## config.mk

```make
export PLATFORM = ihp-sg13g2
export DESIGN_NAME = paddle_tracker
export DESIGN_NICKNAME = d
export VERILOG_FILES = /design/src/rtl/paddle_tracker.sv
export SDC_FILE = /design/constraint.sdc
export NUM_CORES = 1
export LEC_CHECK = 0
export BUFFER_PORTS_ARGS = -buffer_cell sg13g2_buf_2
export CORE_ASPECT_RATIO = 1.2
export CORE_MARGIN = 22
export CORE_UTILIZATION = 55
export CTS_CLUSTER_DIAMETER = 80
export CTS_CLUSTER_SIZE = 8
export DETAILED_ROUTE_END_ITERATION = 10
export PLACE_DENSITY = 0.85
export SETUP_SLACK_MARGIN = 0.4
export SLEW_MARGIN = 20
export SYNTH_ARGS = -nofsm -noshare
export SYNTH_HDL_FRONTEND = slang
export SYNTH_SLANG_ARGS = --single-unit
```

## constraint.sdc

```tcl
create_clock -name clk -period 4.9 [get_ports clk]
set_input_delay 0.49 -clock clk [delete_from_list [all_inputs] [get_ports clk]]
set_output_delay 0.49 -clock clk [all_outputs]
set_load 0.02 [all_outputs]
```

## src/rtl/paddle_tracker.sv

```systemverilog
// AI paddle controller: steps the paddle toward the ball once per frame tick
// with reaction delay, dead zone, speed ramp and playfield saturation.
module paddle_tracker #(
  parameter int COORD_W      = 16,
  parameter int HALF_PADDLE  = 50,
  parameter int MAX_SPEED    = 8,
  parameter int ACCEL_PERIOD = 4,
  parameter int DEAD_ZONE    = 4,
  parameter int REACT_DELAY  = 3
) (
  input  logic                           clk,
  input  logic                           rst,
  input  logic                           frame_tick,
  input  logic                           enable,
  input  logic [2*COORD_W-1:0]           dimensions,
  input  logic [2*COORD_W-1:0]           ball_position,
  input  logic [COORD_W-1:0]             paddle_x,
  output logic [2*COORD_W-1:0]           paddle_position,
  output logic                           moving,
  output logic                           direction,
  output logic [$clog2(MAX_SPEED+1)-1:0] speed
);

  localparam int W1 = COORD_W + 1;
  localparam int SW = $clog2(MAX_SPEED + 1);
  localparam int AW = $clog2(ACCEL_PERIOD + 1);
  localparam int DW = (REACT_DELAY > 0) ? $clog2(REACT_DELAY + 1) : 1;

  typedef enum logic [1:0] {
    S_IDLE,
    S_WAIT,
    S_TRACK
  } state_e;

  state_e            state_q, state_d;
  logic [COORD_W-1:0] y_q, y_d;
  logic [COORD_W-1:0] px_q;
  logic [SW-1:0]     spd_q, spd_d;
  logic              dir_q, dir_d;
  logic [DW-1:0]     dly_q, dly_d;
  logic [AW-1:0]     acc_q, acc_d;

  logic [W1-1:0] h_w, half_h, rst_y, ymax;
  logic [W1-1:0] y_w, by_w, center, err_u;
  logic [W1-1:0] abs_err, step_w, sum_w, dif_w, cand;
  logic [AW-1:0] acc_nxt;
  logic [SW-1:0] spd_up;
  logic          err_pos, out_dz;
  logic          unused_hi;

  assign unused_hi = ^{dimensions[2*COORD_W-1:COORD_W],
                       ball_position[2*COORD_W-1:COORD_W]};

  assign h_w    = {1'b0, dimensions[COORD_W-1:0]};
  assign half_h = h_w >> 1;
  assign rst_y  = (half_h < W1'(HALF_PADDLE)) ? '0
                : half_h - W1'(HALF_PADDLE);
  assign ymax   = (h_w < W1'(2*HALF_PADDLE)) ? '0
                : h_w - W1'(2*HALF_PADDLE);

  assign y_w     = {1'b0, y_q};
  assign by_w    = {1'b0, ball_position[COORD_W-1:0]};
  assign center  = y_w + W1'(HALF_PADDLE);
  assign err_u   = by_w - center;
  assign err_pos = !err_u[W1-1] && (err_u != '0);
  assign abs_err = err_u[W1-1] ? -err_u : err_u;
  assign out_dz  = abs_err > W1'(DEAD_ZONE);

  assign step_w = (W1'(spd_q) < abs_err) ? W1'(spd_q) : abs_err;
  assign sum_w  = y_w + step_w;
  assign dif_w  = (y_w >= step_w) ? y_w - step_w : '0;

  // Both directions clamp to ymax so a shrunken playfield pulls y back in
  always_comb begin
    cand = dir_q ? sum_w : dif_w;
    if (cand > ymax) cand = ymax;
  end

  assign acc_nxt = acc_q + AW'(1);
  assign spd_up  = (spd_q < SW'(MAX_SPEED)) ? spd_q + SW'(1) : spd_q;

  always_comb begin
    state_d = state_q;
    y_d     = y_q;
    spd_d   = spd_q;
    dir_d   = dir_q;
    dly_d   = dly_q;
    acc_d   = acc_q;
    if (!enable) begin
      state_d = S_IDLE;
      spd_d   = '0;
      dly_d   = '0;
      acc_d   = '0;
    end else if (frame_tick) begin
      unique case (state_q)
        S_IDLE: begin
          if (out_dz) begin
            if (REACT_DELAY == 0) begin
              state_d = S_TRACK;
              spd_d   = SW'(1);
              dir_d   = err_pos;
            end else begin
              state_d = S_WAIT;
              dly_d   = DW'(REACT_DELAY);
            end
          end
        end
        S_WAIT: begin
          if (!out_dz) begin
            state_d = S_IDLE;
          end else if (dly_q == DW'(1)) begin
            state_d = S_TRACK;
            spd_d   = SW'(1);
            dir_d   = err_pos;
          end else begin
            dly_d = dly_q - DW'(1);
          end
        end
        S_TRACK: begin
          if (!out_dz) begin
            state_d = S_IDLE;
            spd_d   = '0;
          end else if (err_pos != dir_q) begin
            dir_d = err_pos;
            spd_d = SW'(1);
            acc_d = '0;
          end else begin
            y_d = cand[COORD_W-1:0];
            if (acc_nxt == AW'(ACCEL_PERIOD)) begin
              acc_d = '0;
              spd_d = spd_up;
            end else begin
              acc_d = acc_nxt;
            end
          end
        end
        default: state_d = S_IDLE;
      endcase
    end
  end

  always_ff @(posedge clk) begin
    px_q <= paddle_x;
    if (!rst) begin
      state_q <= S_IDLE;
      y_q     <= rst_y[COORD_W-1:0];
      spd_q   <= '0;
      dir_q   <= 1'b0;
      dly_q   <= '0;
      acc_q   <= '0;
    end else begin
      state_q <= state_d;
      y_q     <= y_d;
      spd_q   <= spd_d;
      dir_q   <= dir_d;
      dly_q   <= dly_d;
      acc_q   <= acc_d;
    end
  end

  assign paddle_position = {px_q, y_q};
  assign moving          = (state_q == S_TRACK);
  assign direction       = dir_q;
  assign speed           = spd_q;

endmodule

```

==> impl_summary.log, run 1 <==
[metrics] number of DRC violations after detailed routing: 0
[metrics] vias in the first global route: 8,348
[metrics] post-detailed-route via-to-cell ratio: 6.853
[metrics] area of the core region: 24,330 um2
[metrics] initial antenna violation count: 0
[metrics] H-tree lvl count: 3
[metrics] Sw Share: 0.3697
[metrics] layout overhead on the synthesized area: 16.02%
[metrics] number of port buffers: 89
[metrics] Worst Hold Path Cells: 2
[metrics] placed instance count: 1,285
[metrics] Max stage delay on crit path: 260 ps
[metrics] setup clock skew after layout: 4.385 ps
[metrics] run status: completed
[metrics] count of endpoints failing setup in the final report: 0
[metrics] drt pass-1 iters: 7
[metrics] final antenna-violating net count: 0
[metrics] Hold WC Path Type: reg -> reg
[metrics] initial DRC count: 932
[metrics] Crit Path Class: in -> reg
[metrics] final worst path period share: 0.9715
[metrics] normalized max-slew margin: 0.8485
[metrics] post-synthesis sequential area ratio: 0.1594
[metrics] net switching power: 0.5498 mW
[metrics] nature of the critical path startpoint: primary input
[metrics] final hold violation count: 0
[metrics] number of primary I/O pins: 122
[metrics] top-area cell type share of the netlist area: 0.1594
[metrics] required time at the worst-slack endpoint: 4960 ps
[metrics] Gate power share: 0.487
[metrics] vertical extent of the die: 215.8 um
[metrics] # fillers: 1,327
[metrics] power share of the sequential group: 0.349
[metrics] Peak supply drop: 0.001719 V
[metrics] arrival time of data at the critical path endpoint: 4820 ps
[metrics] global-route total usage across every layer: 0.1116
[metrics] clock power share: 0.164
[metrics] number of max-capacitance violations reported: 0
[metrics] register bit count reported by yosys: 44
[metrics] starting utilization of the core area: 0.5559
[metrics] largest area contributor in the synthesized netlist: sg13g2_dfrbpq_1
[metrics] maximum clock frequency: 210.1 MHz
[metrics] R2R Path End: y_q[10]
[metrics] internal power contribution: 0.9365 mW
[metrics] number of buffers on the longest clock path: 2
[metrics] Static Leakage: 617.8 nW
[metrics] critical hold path startpoint: acc_q[2]
[metrics] largest net degree at the start of global routing: 9
[metrics] max-fanout violation count: 0
[metrics] non-filler cells, final: 1,406
[metrics] cell type of the slowest stage on the worst timing path: sg13g2_a221oi_1
[metrics] areal power density over the cells: 94.76 nW/um2
[metrics] share of cells above drive strength 1: 0.1380
[metrics] summed instance area of the synthesized netlist: 13,520 um2
[metrics] number of inserted diodes: 0
[metrics] pin slew with the least headroom to its limit: 380.0 ps
[metrics] die width: 187.2 um
[metrics] Clock Pin Slew Worst Setup and Hold Paths: 30 ps
[metrics] Crit. End Element: register
[metrics] slack of the worst reg-to-reg path: 210 ps
[metrics] Tapcells: 0
[metrics] yosys warns: 1
[metrics] biggest fanout along the worst timing path: 7
[metrics] first-pass GRT wire length: 52.83 mm
[metrics] number of rows created at floorplan: 45
[metrics] final setup TNS: 0 ps
[metrics] clock tree from TritonCTS: built
[metrics] Mapped Cells: 1,150
[metrics] Clk Latency, worst-skew pair: 180 ps
[metrics] leftover overflow at the end of global routing: 0
[metrics] via total after detailed routing: 9,635
[metrics] Final Wtd Congestion: 0.5371
[metrics] HPWL after DPL: 26.95 mm
[metrics] detailed-route wire length per cell: 25.21 um
[metrics] Post-Route WL: 35.45 mm
[metrics] most frequent cell on the critical path: sg13g2_a221oi_1
[metrics] Die ar.: 40,380 um2
[metrics] total design power: 1.487 mW
[metrics] number of CTS-inserted buffers: 9
[metrics] Hold Path End: acc_q[2]
[metrics] unrepaired setup endpoints after global routing: yes
[metrics] biggest area contributors in the synthesized netlist: sg13g2_dfrbpq_1 16%, sg13g2_a21oi_1 5.8%, sg13g2_a221oi_1 5.8%
[metrics] Synth Area per Inst: 11.76 um2
[metrics] Final Critical Period: 4760 ps
[metrics] sinks on the clock net: 44
[metrics] Layout Nets: 1,488
[metrics] final max-slew violation count: 0
[metrics] CTS Root Cell: sg13g2_buf_8
[metrics] most instantiated flip-flop cell in the synthesis netlist: sg13g2_dfrbpq_1
[metrics] launch instance of the worst register-to-register path: y_q[8]
[metrics] length in cells of the worst reg-to-reg path: 31
[metrics] count of unique library cells instantiated by Yosys: 39
[area by class of cell]
cell class / count / area, um2 / share of cell area
timing repair buffer: 321 / 2760 / 0.1759
clock buffer: 9 / 212.3 / 0.01353
sequential: 44 / 2156 / 0.1374
clock inverter: 4 / 21.77 / 0.001388
inverter: 52 / 283.0 / 0.01804
multi-input combinational: 932 / 9939 / 0.6334
tie: 44 / 319.3 / 0.02035
[power groups by stage]
| stage | combinational, mW | clock [mW] | sequential (mW) |
|---|---|---|---|
| after floorplan | 0.498 | 0 | 0.522 |
| after global placement | 0.599 | 0 | 0.522 |
| after detailed placement | 0.614 | 0 | 0.523 |
| after CTS | 0.662 | 0.246 | 0.519 |
| after global routing | 0.781 | 0.260 | 0.521 |
| final | 0.724 | 0.244 | 0.519 |
[cells in the final DEF, fill, tap and decap left out, drive strengths merged]
master / instances
buf: 330
nor2: 105
a21oi: 98
nand2: 84
nor3: 71
o21ai: 67
inv: 56
a221oi: 54
xnor2: 53
nand3: 49
dfrbpq: 44
tiehi: 44
and2: 37
nand2b: 37
a22oi: 35
a21o: 32
nor2b: 30
nor4: 30
mux2: 26
nand4: 23
and3: 22
or2: 17
xor2: 16
and4: 15
or3: 14
or4: 9
nand3b: 8
[cells in the mapped netlist, drive strengths merged (8+ instances only)]
library cell	instances
buf	121
nor2	105
a21oi	98
nand2	84
nor3	71
o21ai	67
a221oi	54
xnor2	53
inv	52
nand3	49
dfrbpq	44
and2	37
nand2b	37
a22oi	35
a21o	32
nor2b	30
nor4	30
mux2	26
nand4	23
and3	22
or2	17
xor2	16
and4	15
or3	14
or4	9
nand3b	8
[metal layers]
layer	wire [um]	GRT usage	up-vias
Metal2	17110	0.2970	4299
Metal5	152	0.0005325	-
Metal4	3943	0.004958	20
Metal3	14240	0.1600	719
Metal1	-	-	4597
[flip-flops by register name, summed over array words and instances (netlist names)]
name / cells
direction: 1
speed: 4
px_q: 16
dly_q: 2
acc_q: 3
state_q: 2
y_q: 16
[worst max path at each step]
stage / start / end / slack (ps) / cells after the start
final: ball_position[13] / y_q[10] / 140 / 32
after global routing: ball_position[10] / y_q[12] / -80 / 31
after CTS: ball_position[6] / y_q[12] / 400 / 31
after detailed placement: ball_position[3] / y_q[12] / -50 / 33
after global placement: ball_position[3] / y_q[0] / 90 / 30
after floorplan: ball_position[6] / y_q[14] / 440 / 36
[through the flow]
stage / cell area [um2] / hold WS (ps) / setup WS (ps) / utilization
3_3_place_gp: 14240 / 259.6 / 86.11 / 0.5852
4_1_cts: 15140 / 275.0 / 403.5 / 0.6221
6_report: 15690 / 275.7 / 139.6 / 0.6449
2_1_floorplan: 13840 / 249.4 / 443.9 / -
3_5_place_dp: 14240 / 261.4 / -46.28 / 0.5852
5_1_grt: 15690 / 290.7 / -76.22 / 0.6449
[what timing repair did]
item	CTS	global route
setup buffers	64	44
pin swaps	49	60
setup endpoints to repair	15	15
resized for setup	28	31
hold buffers	0	0
[cell families after synthesis]
group,synth area share
mux,0.03488
compound gates,0.2313
xor+xnor,0.07406
buf+inv,0.1209
flops,0.1594
other cells,0.0005367
simple gates,0.3789
[worst max-delay path: cells and delay by family]
family,cells,cell delay (ps)
compound gates,9,1370
mux,2,370
xor+xnor,1,160
simple gates,11,1490
buf+inv,9,940
No activity file was read; power rests on OpenSTA's default activity.
==> inputs of run 2 (changes only) <==
- CELL_PAD_IN_SITES_DETAIL_PLACEMENT: unset -> 1
- CELL_PAD_IN_SITES_GLOBAL_PLACEMENT: unset -> 2
- CORE_UTILIZATION: 55 -> 36
- PLACE_DENSITY: 0.85 -> 0.92
- SKIP_LAST_GASP: unset -> 1
==> impl_summary.log, run 2 (synthesis results as in run 1) <==
[metrics] run status: completed
[metrics] number of inserted diodes: 0 (unchanged)
[metrics] Crit. End Element: register
[metrics] initial antenna violation count: 0 (unchanged)
[metrics] CTS hold repair buffers: 0 (unchanged)
[metrics] sinks on the clock net: 44 (unchanged)
[metrics] maximum clock frequency: 212.0 MHz (+0.91%)
[metrics] buffer and inverter count on the worst path: 10 (+1)
[metrics] first-pass GRT wire length: 60.70 mm (+15%)
[metrics] max-fanout violation count: 0 (unchanged)
[metrics] largest net degree at the start of global routing: 9 (unchanged)
[metrics] Sw Share: 0.3769 (+0.007185)
[metrics] layout overhead on the synthesized area: 15.96% (about the same)
[metrics] Peak supply drop: 0.001367 V (-20%)
[metrics] Hold Worst Slack: 288.4 ps (+12.67 ps)
[metrics] cell type of the slowest stage on the worst timing path: sg13g2_or3_1
[metrics] final antenna-violating net count: 0 (unchanged)
[metrics] Max stage delay on crit path: 200 ps (-60 ps)
[metrics] Layout Nets: 1,489 (+0.067%)
[metrics] biggest fanout along the worst timing path: 8 (+1)
[metrics] Hold Path End: acc_q[2]
[metrics] global-route total usage across every layer: 0.09045 (-0.02116)
[metrics] final worst path period share: 0.9628 (-0.008739)
[metrics] most frequent cells in the layout: 185 x sg13g2_buf_1, 124 x sg13g2_buf_2, 100 x sg13g2_nor2_1
[metrics] Clk Latency, worst-skew pair: 180 ps (about the same)
[metrics] unrepaired setup endpoints after global routing: yes
[metrics] most frequent standard cell in the layout excluding fill and tap cells: sg13g2_buf_1
[metrics] routed length on Metal2: 22.05 mm (+29%)
[metrics] # fillers: 2,892 (+120%)
[metrics] Post-Route WL: 39.73 mm (+12%)
[metrics] most frequent cell on the critical path: sg13g2_a221oi_1
[metrics] clock power share: 0.165 (about the same)
[metrics] vertical extent of the die: 256.3 um (+19%)
[metrics] areal power density over the cells: 96.06 nW/um2 (+1.4%)
[metrics] final hold violation count: 0 (unchanged)
[metrics] Clock Pin Slew Worst Setup and Hold Paths: 30 ps (about the same)
[metrics] area of the core region: 36,720 um2 (+51%)
[metrics] top cell family by delay on the critical path: compound AO/OA/AOI/OAI gates
[metrics] length in cells of the worst reg-to-reg path: 32 (+3.2%)
[metrics] Gate power share: 0.490 (+0.003)
[metrics] required time at the worst-slack endpoint: 4930 ps (-30 ps)
[metrics] number of DRC violations after detailed routing: 0 (unchanged)
[metrics] combined flip-flop and latch cell area: 2156 um2 (unchanged)
[metrics] net switching power: 0.5679 mW (+3.3%)
[metrics] power share of the sequential group: 0.345 (-0.004)
[metrics] footprint of the multi-input gates: 9939 um2 (unchanged)
[metrics] normalized max-slew margin: 0.8037 (-0.04480)
[metrics] final max-slew violation count: 0 (unchanged)
[metrics] Final Wtd Congestion: 0.5379 (+0.15%)
[metrics] Crit Path Class: in -> reg
[metrics] launch instance of the worst register-to-register path: y_q[2]
[metrics] Hold WC Path Type: reg -> reg
[metrics] leftover overflow at the end of global routing: 0 (unchanged)
[metrics] starting utilization of the core area: 0.3683 (-0.1876)
[metrics] number of rows created at floorplan: 55 (+22%)
[metrics] via total after detailed routing: 9,230 (-4.2%)
[metrics] die width: 220.9 um (+18%)
[metrics] critical hold path startpoint: acc_q[2]
[metrics] Worst Hold Path Cells: 2 (unchanged)
[metrics] length of routed Metal3 wiring: 16.02 mm (+12%)
[metrics] number of primary I/O pins: 122 (unchanged)
[metrics] number of buffers on the longest clock path: 2 (unchanged)
[metrics] HPWL after DPL: 31.70 mm (+18%)
[metrics] internal power contribution: 0.9375 mW (+0.10%)
[metrics] wire length on Metal4: 1.662 mm (-58%)
[metrics] Die ar.: 56,630 um2 (+40%)
[metrics] clock tree from TritonCTS: built
[metrics] pin slew with the least headroom to its limit: 492.3 ps (+112.3 ps)
[metrics] number of max-capacitance violations reported: 0 (unchanged)
[metrics] vias in the first global route: 9,047 (+8.4%)
[metrics] Final Critical Period: 4718 ps (-42.82 ps)
[metrics] CTS Root Cell: sg13g2_buf_8
[metrics] setup clock skew after layout: 5.530 ps (+1.145 ps)
[metrics] number of port buffers: 89 (unchanged)
[metrics] final setup TNS: 0 ps (unchanged)
[metrics] arrival time of data at the critical path endpoint: 4750 ps (-70 ps)
[metrics] initial DRC count: 586 (-37%)
[metrics] Static Leakage: 1221 nW (+98%)
[metrics] number of CTS-inserted buffers: 9 (unchanged)
[metrics] count of endpoints failing setup in the final report: 0 (unchanged)
[metrics] H-tree lvl count: 3 (unchanged)
[metrics] nature of the critical path startpoint: primary input
[metrics] post-detailed-route via-to-cell ratio: 6.560 (-4.3%)
[metrics] R2R Path End: y_q[1]
[metrics] drt pass-1 iters: 5 (-2)
[metrics] Tapcells: 0 (unchanged)
[metrics] share of cells above drive strength 1: 0.1450 (+0.007009)
[metrics] detailed-route wire length per cell: 28.24 um (+12%)
[metrics] slack of the worst reg-to-reg path: 250 ps (+40 ps)
==> run 2: cell types whose count changed in the layout (fill, tap and decap cells not counted), sizes merged <==
cell,delta
buf,+1
==> run 2: how the worst max path moves through the flow <==
stage / from / slack (ps) / end / depth (start not counted)
2_1_floorplan: ball_position[6] / 440 / y_q[14] / 36
3_3_place_gp: ball_position[2] / -2 / y_q[1] / 29
3_5_place_dp: ball_position[2] / -120 / y_q[0] / 28
4_1_cts: ball_position[2] / 390 / y_q[0] / 32
5_1_grt: ball_position[6] / -40 / y_q[0] / 31
6_report: ball_position[2] / 180 / y_q[1] / 33
==> run 2: power groups by stage <==
stage	registers [mW]	clock network (mW)	logic [mW]
finish	0.519	0.249	0.738
global route	0.522	0.264	0.807
CTS	0.520	0.255	0.697
detailed placement	0.524	0	0.649
global placement	0.523	0	0.634
floorplan	0.522	0	0.498
==> run 2: layout make-up <==
| class | instances | area share |
|---|---|---|
| sequential | 44 | 0.1374 |
| clock buffer | 9 | 0.01354 |
| tie | 44 | 0.02036 |
| multi-input combinational | 932 | 0.6337 |
| inverter | 52 | 0.01816 |
| clock inverter | 4 | 0.001388 |
| timing repair buffer | 322 | 0.1754 |
==> run 2: worst register-to-register path, delay by kind of cell (launching register included) <==
kind | cells | stage delay (ps)
flip-flops | 1 | 280
AO/OA/AOI/OAI | 11 | 1470
buffers and inverters | 9 | 1000
AND/OR/NAND/NOR | 9 | 1260
multiplexers | 2 | 360
XOR/XNOR | 1 | 110
==> run 2: per-stage QoR <==
| step | total power, mW | cell area, um2 | instances | util | worst slack, ps |
|---|---|---|---|---|---|
| 2_1_floorplan | 1.020 | 13840 | 1193 | - | 443.9 |
| 3_3_place_gp | 1.157 | 14500 | 1315 | 0.3948 | -2.455 |
| 3_5_place_dp | 1.173 | 14500 | 1315 | 0.3948 | -123.9 |
| 4_1_cts | 1.471 | 15360 | 1380 | 0.4183 | 391.9 |
| 5_1_grt | 1.593 | 15680 | 1407 | 0.4271 | -42.83 |
| 6_report | 1.507 | 15680 | 1407 | 0.4271 | 182.4 |
==> run 2: timing repair <==
action	CTS	global route
gates resized for setup	37	21
pin swaps	62	46
setup endpoints to repair	15	15
setup buffers	52	27
==> run 2: routing by layer <==
layer   share of wire  GRT usage  vias to the layer above
Metal1              -          -                     4594
Metal3           0.40     0.1287                      280
Metal2           0.56     0.2454                     4356
Metal5              0          0                        -
Metal4          0.042  0.0007799                        0
==> inputs of run 3 (changes only) <==
==> constraint.sdc (replaced) <==
create_clock -name clk -period 4.9 [get_ports clk]
set_input_delay 0.98 -clock clk [delete_from_list [all_inputs] [get_ports clk]]
set_output_delay 0.98 -clock clk [all_outputs]
set_load 0.02 [all_outputs]
==> impl_summary.log, run 3 (synthesis results as in run 1) <==
[metrics] run status: finished, violations left
[metrics] failing checks: setup timing
[metrics] HPWL after DPL: 34.61 mm (+9.2%)
[metrics] final antenna-violating net count: 0 (unchanged)
[metrics] Max stage delay on crit path: 240 ps (+40 ps)
[metrics] R2R Path End: y_q[3]
[metrics] non-filler cells, final: 1,605 (+14%)
[metrics] number of port buffers: 89 (unchanged)
[metrics] Hold WC Path Type: reg -> reg
[metrics] slack of the worst reg-to-reg path: -20 ps (-270 ps)
[metrics] length of routed Metal3 wiring: 16.95 mm (+5.8%)
[metrics] Crit. End Element: register
[metrics] layout overhead on the synthesized area: 27.77%
[metrics] final critical-path setup slack: -529.4 ps (-711.9 ps)
[metrics] arrival time of data at the critical path endpoint: 5460 ps (+710 ps)
[metrics] initial antenna violation count: 0 (unchanged)
[metrics] Clk Latency, worst-skew pair: 180 ps (about the same)
[metrics] biggest fanout along the worst timing path: 8 (unchanged)
[metrics] number of buffers on the longest clock path: 2 (unchanged)
[metrics] setup clock skew after layout: 5.447 ps (-0.08317 ps)
[metrics] number of rows created at floorplan: 55 (unchanged)
[metrics] vertical extent of the die: 256.3 um (unchanged)
[metrics] nature of the critical path startpoint: primary input
[metrics] area of the core region: 36,720 um2 (unchanged)
[metrics] Post-Route WL: 45.36 mm (+14%)
[metrics] normalized max-slew margin: 0.8380 (+0.03434)
[metrics] instance area after placement: 15,910 um2 (+9.8%)
[metrics] Hold Worst Slack: 275.9 ps (-12.43 ps)
[metrics] # fillers: 2,990 (+3.4%)
[metrics] wire length on Metal4: 3.975 mm (+140%)
[metrics] Sw Share: 0.3799 (+0.002941)
[metrics] cell type of the slowest stage on the worst timing path: sg13g2_nor4_1
[metrics] die width: 220.9 um (unchanged)
[metrics] starting utilization of the core area: 0.3683 (unchanged)
[metrics] areal power density over the cells: 93.64 nW/um2 (-2.5%)
[metrics] required time at the worst-slack endpoint: 4930 ps (about the same)
[metrics] most frequent cell on the critical path: sg13g2_buf_1
[metrics] final hold violation count: 0 (unchanged)
[metrics] clock power share: 0.154 (-0.011)
[metrics] maximum clock frequency: 184.2 MHz (-13%)
[metrics] H-tree lvl count: 3 (unchanged)
[metrics] share of cells above drive strength 1: 0.1452 (+0.0001820)
[metrics] power share of the sequential group: 0.320 (-0.025)
[metrics] detailed-route wire length per cell: 28.26 um (about the same)
[metrics] Worst Hold Path Cells: 2 (unchanged)
[metrics] number of primary I/O pins: 122 (unchanged)
[metrics] net switching power: 0.6147 mW (+8.2%)
[metrics] final max-slew violation count: 0 (unchanged)
[metrics] number of max-capacitance violations reported: 0 (unchanged)
[metrics] Hold Path End: acc_q[2]
[metrics] Die ar.: 56,630 um2 (unchanged)
[metrics] Final Wtd Congestion: 0.5359 (-0.37%)
[metrics] routed length on Metal2: 24.44 mm (+11%)
[metrics] drt pass-1 iters: 5 (unchanged)
[metrics] number of inserted diodes: 0 (unchanged)
[metrics] internal power contribution: 1.002 mW (+6.9%)
[metrics] initial DRC count: 869 (+48%)
[metrics] final cell area excluding filler cells: 17,280 um2 (+10%)
[metrics] most frequent cells in the layout: 360 x sg13g2_buf_1, 143 x sg13g2_buf_2, 96 x sg13g2_nor2_1
[metrics] Tapcells: 0 (unchanged)
[metrics] number of CTS-inserted buffers: 9 (unchanged)
[metrics] critical hold path startpoint: acc_q[2]
[metrics] vias in the first global route: 9,638 (+6.5%)
[metrics] clock tree from TritonCTS: built
[metrics] Gate power share: 0.525 (+0.035)
[metrics] placed instance count: 1,505 (+14%)
[metrics] launch instance of the worst register-to-register path: y_q[6]
[metrics] Crit Path Class: in -> reg
[metrics] Layout Nets: 1,687 (+13%)
[metrics] CTS Root Cell: sg13g2_buf_8
[metrics] total design power: 1.618 mW (+7.4%)
[metrics] Static Leakage: 1094 nW (-10%)
[metrics] largest net degree at the start of global routing: 9 (unchanged)
[metrics] Final Critical Period: 5429 ps (+711.9 ps)
[metrics] crit path from: ball_position[2]
[metrics] number of DRC violations after detailed routing: 0 (unchanged)
[metrics] leftover overflow at the end of global routing: 0 (unchanged)
[metrics] Peak supply drop: 0.001066 V (-22%)
[metrics] via total after detailed routing: 10,380 (+13%)
[metrics] fin util: 0.4706 (+0.04348)
[metrics] final worst path period share: 1.108 (+0.1453)
[metrics] global-route total usage across every layer: 0.09824 (+0.007794)
[metrics] Clock Pin Slew Worst Setup and Hold Paths: 30 ps (about the same)
[metrics] count of endpoints failing setup in the final report: 15 (+15)
[metrics] length in cells of the worst reg-to-reg path: 31 (-3.1%)
[metrics] post-detailed-route via-to-cell ratio: 6.470 (-1.4%)
[metrics] most frequent standard cell in the layout excluding fill and tap cells: sg13g2_buf_1
[metrics] sinks on the clock net: 44 (unchanged)
[metrics] unrepaired setup endpoints after global routing: yes
[metrics] first-pass GRT wire length: 65.52 mm (+7.9%)
[metrics] max-fanout violation count: 0 (unchanged)
[metrics] pin slew with the least headroom to its limit: 406.2 ps (-86.11 ps)
-- run 3: worst max-delay path: cells and delay by family --
kind,cells,cell delay [ps]
AND/OR/NAND/NOR,11,1770
AO/OA/AOI/OAI,9,1400
buffers and inverters,11,980
multiplexers,1,160
XOR/XNOR,1,130
-- run 3: area by class of cell --
class / instances / area (um2) / area share
Clock inverter: 4 / 21.77 / 0.001260
Multi-Input combinational cell: 932 / 9992 / 0.5782
Sequential cell: 44 / 2156 / 0.1247
Timing Repair Buffer: 520 / 4297 / 0.2486
Tie cell: 44 / 319.3 / 0.01848
Clock buffer: 9 / 212.3 / 0.01228
Inverter: 52 / 283.0 / 0.01638
-- run 3: metal layers --
layer / vias to the layer above / share of wire / global-route usage
Metal1: 4997 / - / -
Metal2: 4839 / 0.54 / 0.2755
Metal3: 548 / 0.37 / 0.1314
Metal4: 0 / 0.088 / 0.002496
Metal5: - / 0 / 0
-- run 3: what timing repair did --
action / in CTS / in global routing
pin swaps: 54 / 59
setup buffers: 53 / 34
gates cloned: 0 / 0
resized for setup: 47 / 26
endpoints found under the setup margin: 15 / 16
hold buffers: 0 / 0
-- run 3: stage by stage --
stage	setup WS, ps	setup TNS, ps
2_1_floorplan	2.363	0
3_3_place_gp	-453.0	-6118
3_5_place_dp	-522.0	-7030
4_1_cts	-179.9	-1879
5_1_grt	-805.5	-10790
6_report	-529.4	-6903
-- run 3: worst max-delay path by stage --
stage | to | slack, ps | depth (start not counted)
2_1_floorplan | y_q[14] | 2 | 34
3_3_place_gp | y_q[0] | -450 | 30
3_5_place_dp | y_q[1] | -520 | 33
4_1_cts | y_q[1] | -180 | 31
5_1_grt | y_q[3] | -810 | 40
6_report | y_q[3] | -530 | 33
-- run 3: power groups by stage --
stage	logic, mW	registers, mW	clock network, mW
2_1_floorplan	0.500	0.522	0
3_3_place_gp	0.716	0.522	0
3_5_place_dp	0.742	0.523	0
4_1_cts	0.789	0.519	0.252
5_1_grt	0.927	0.521	0.266
6_report	0.850	0.518	0.250
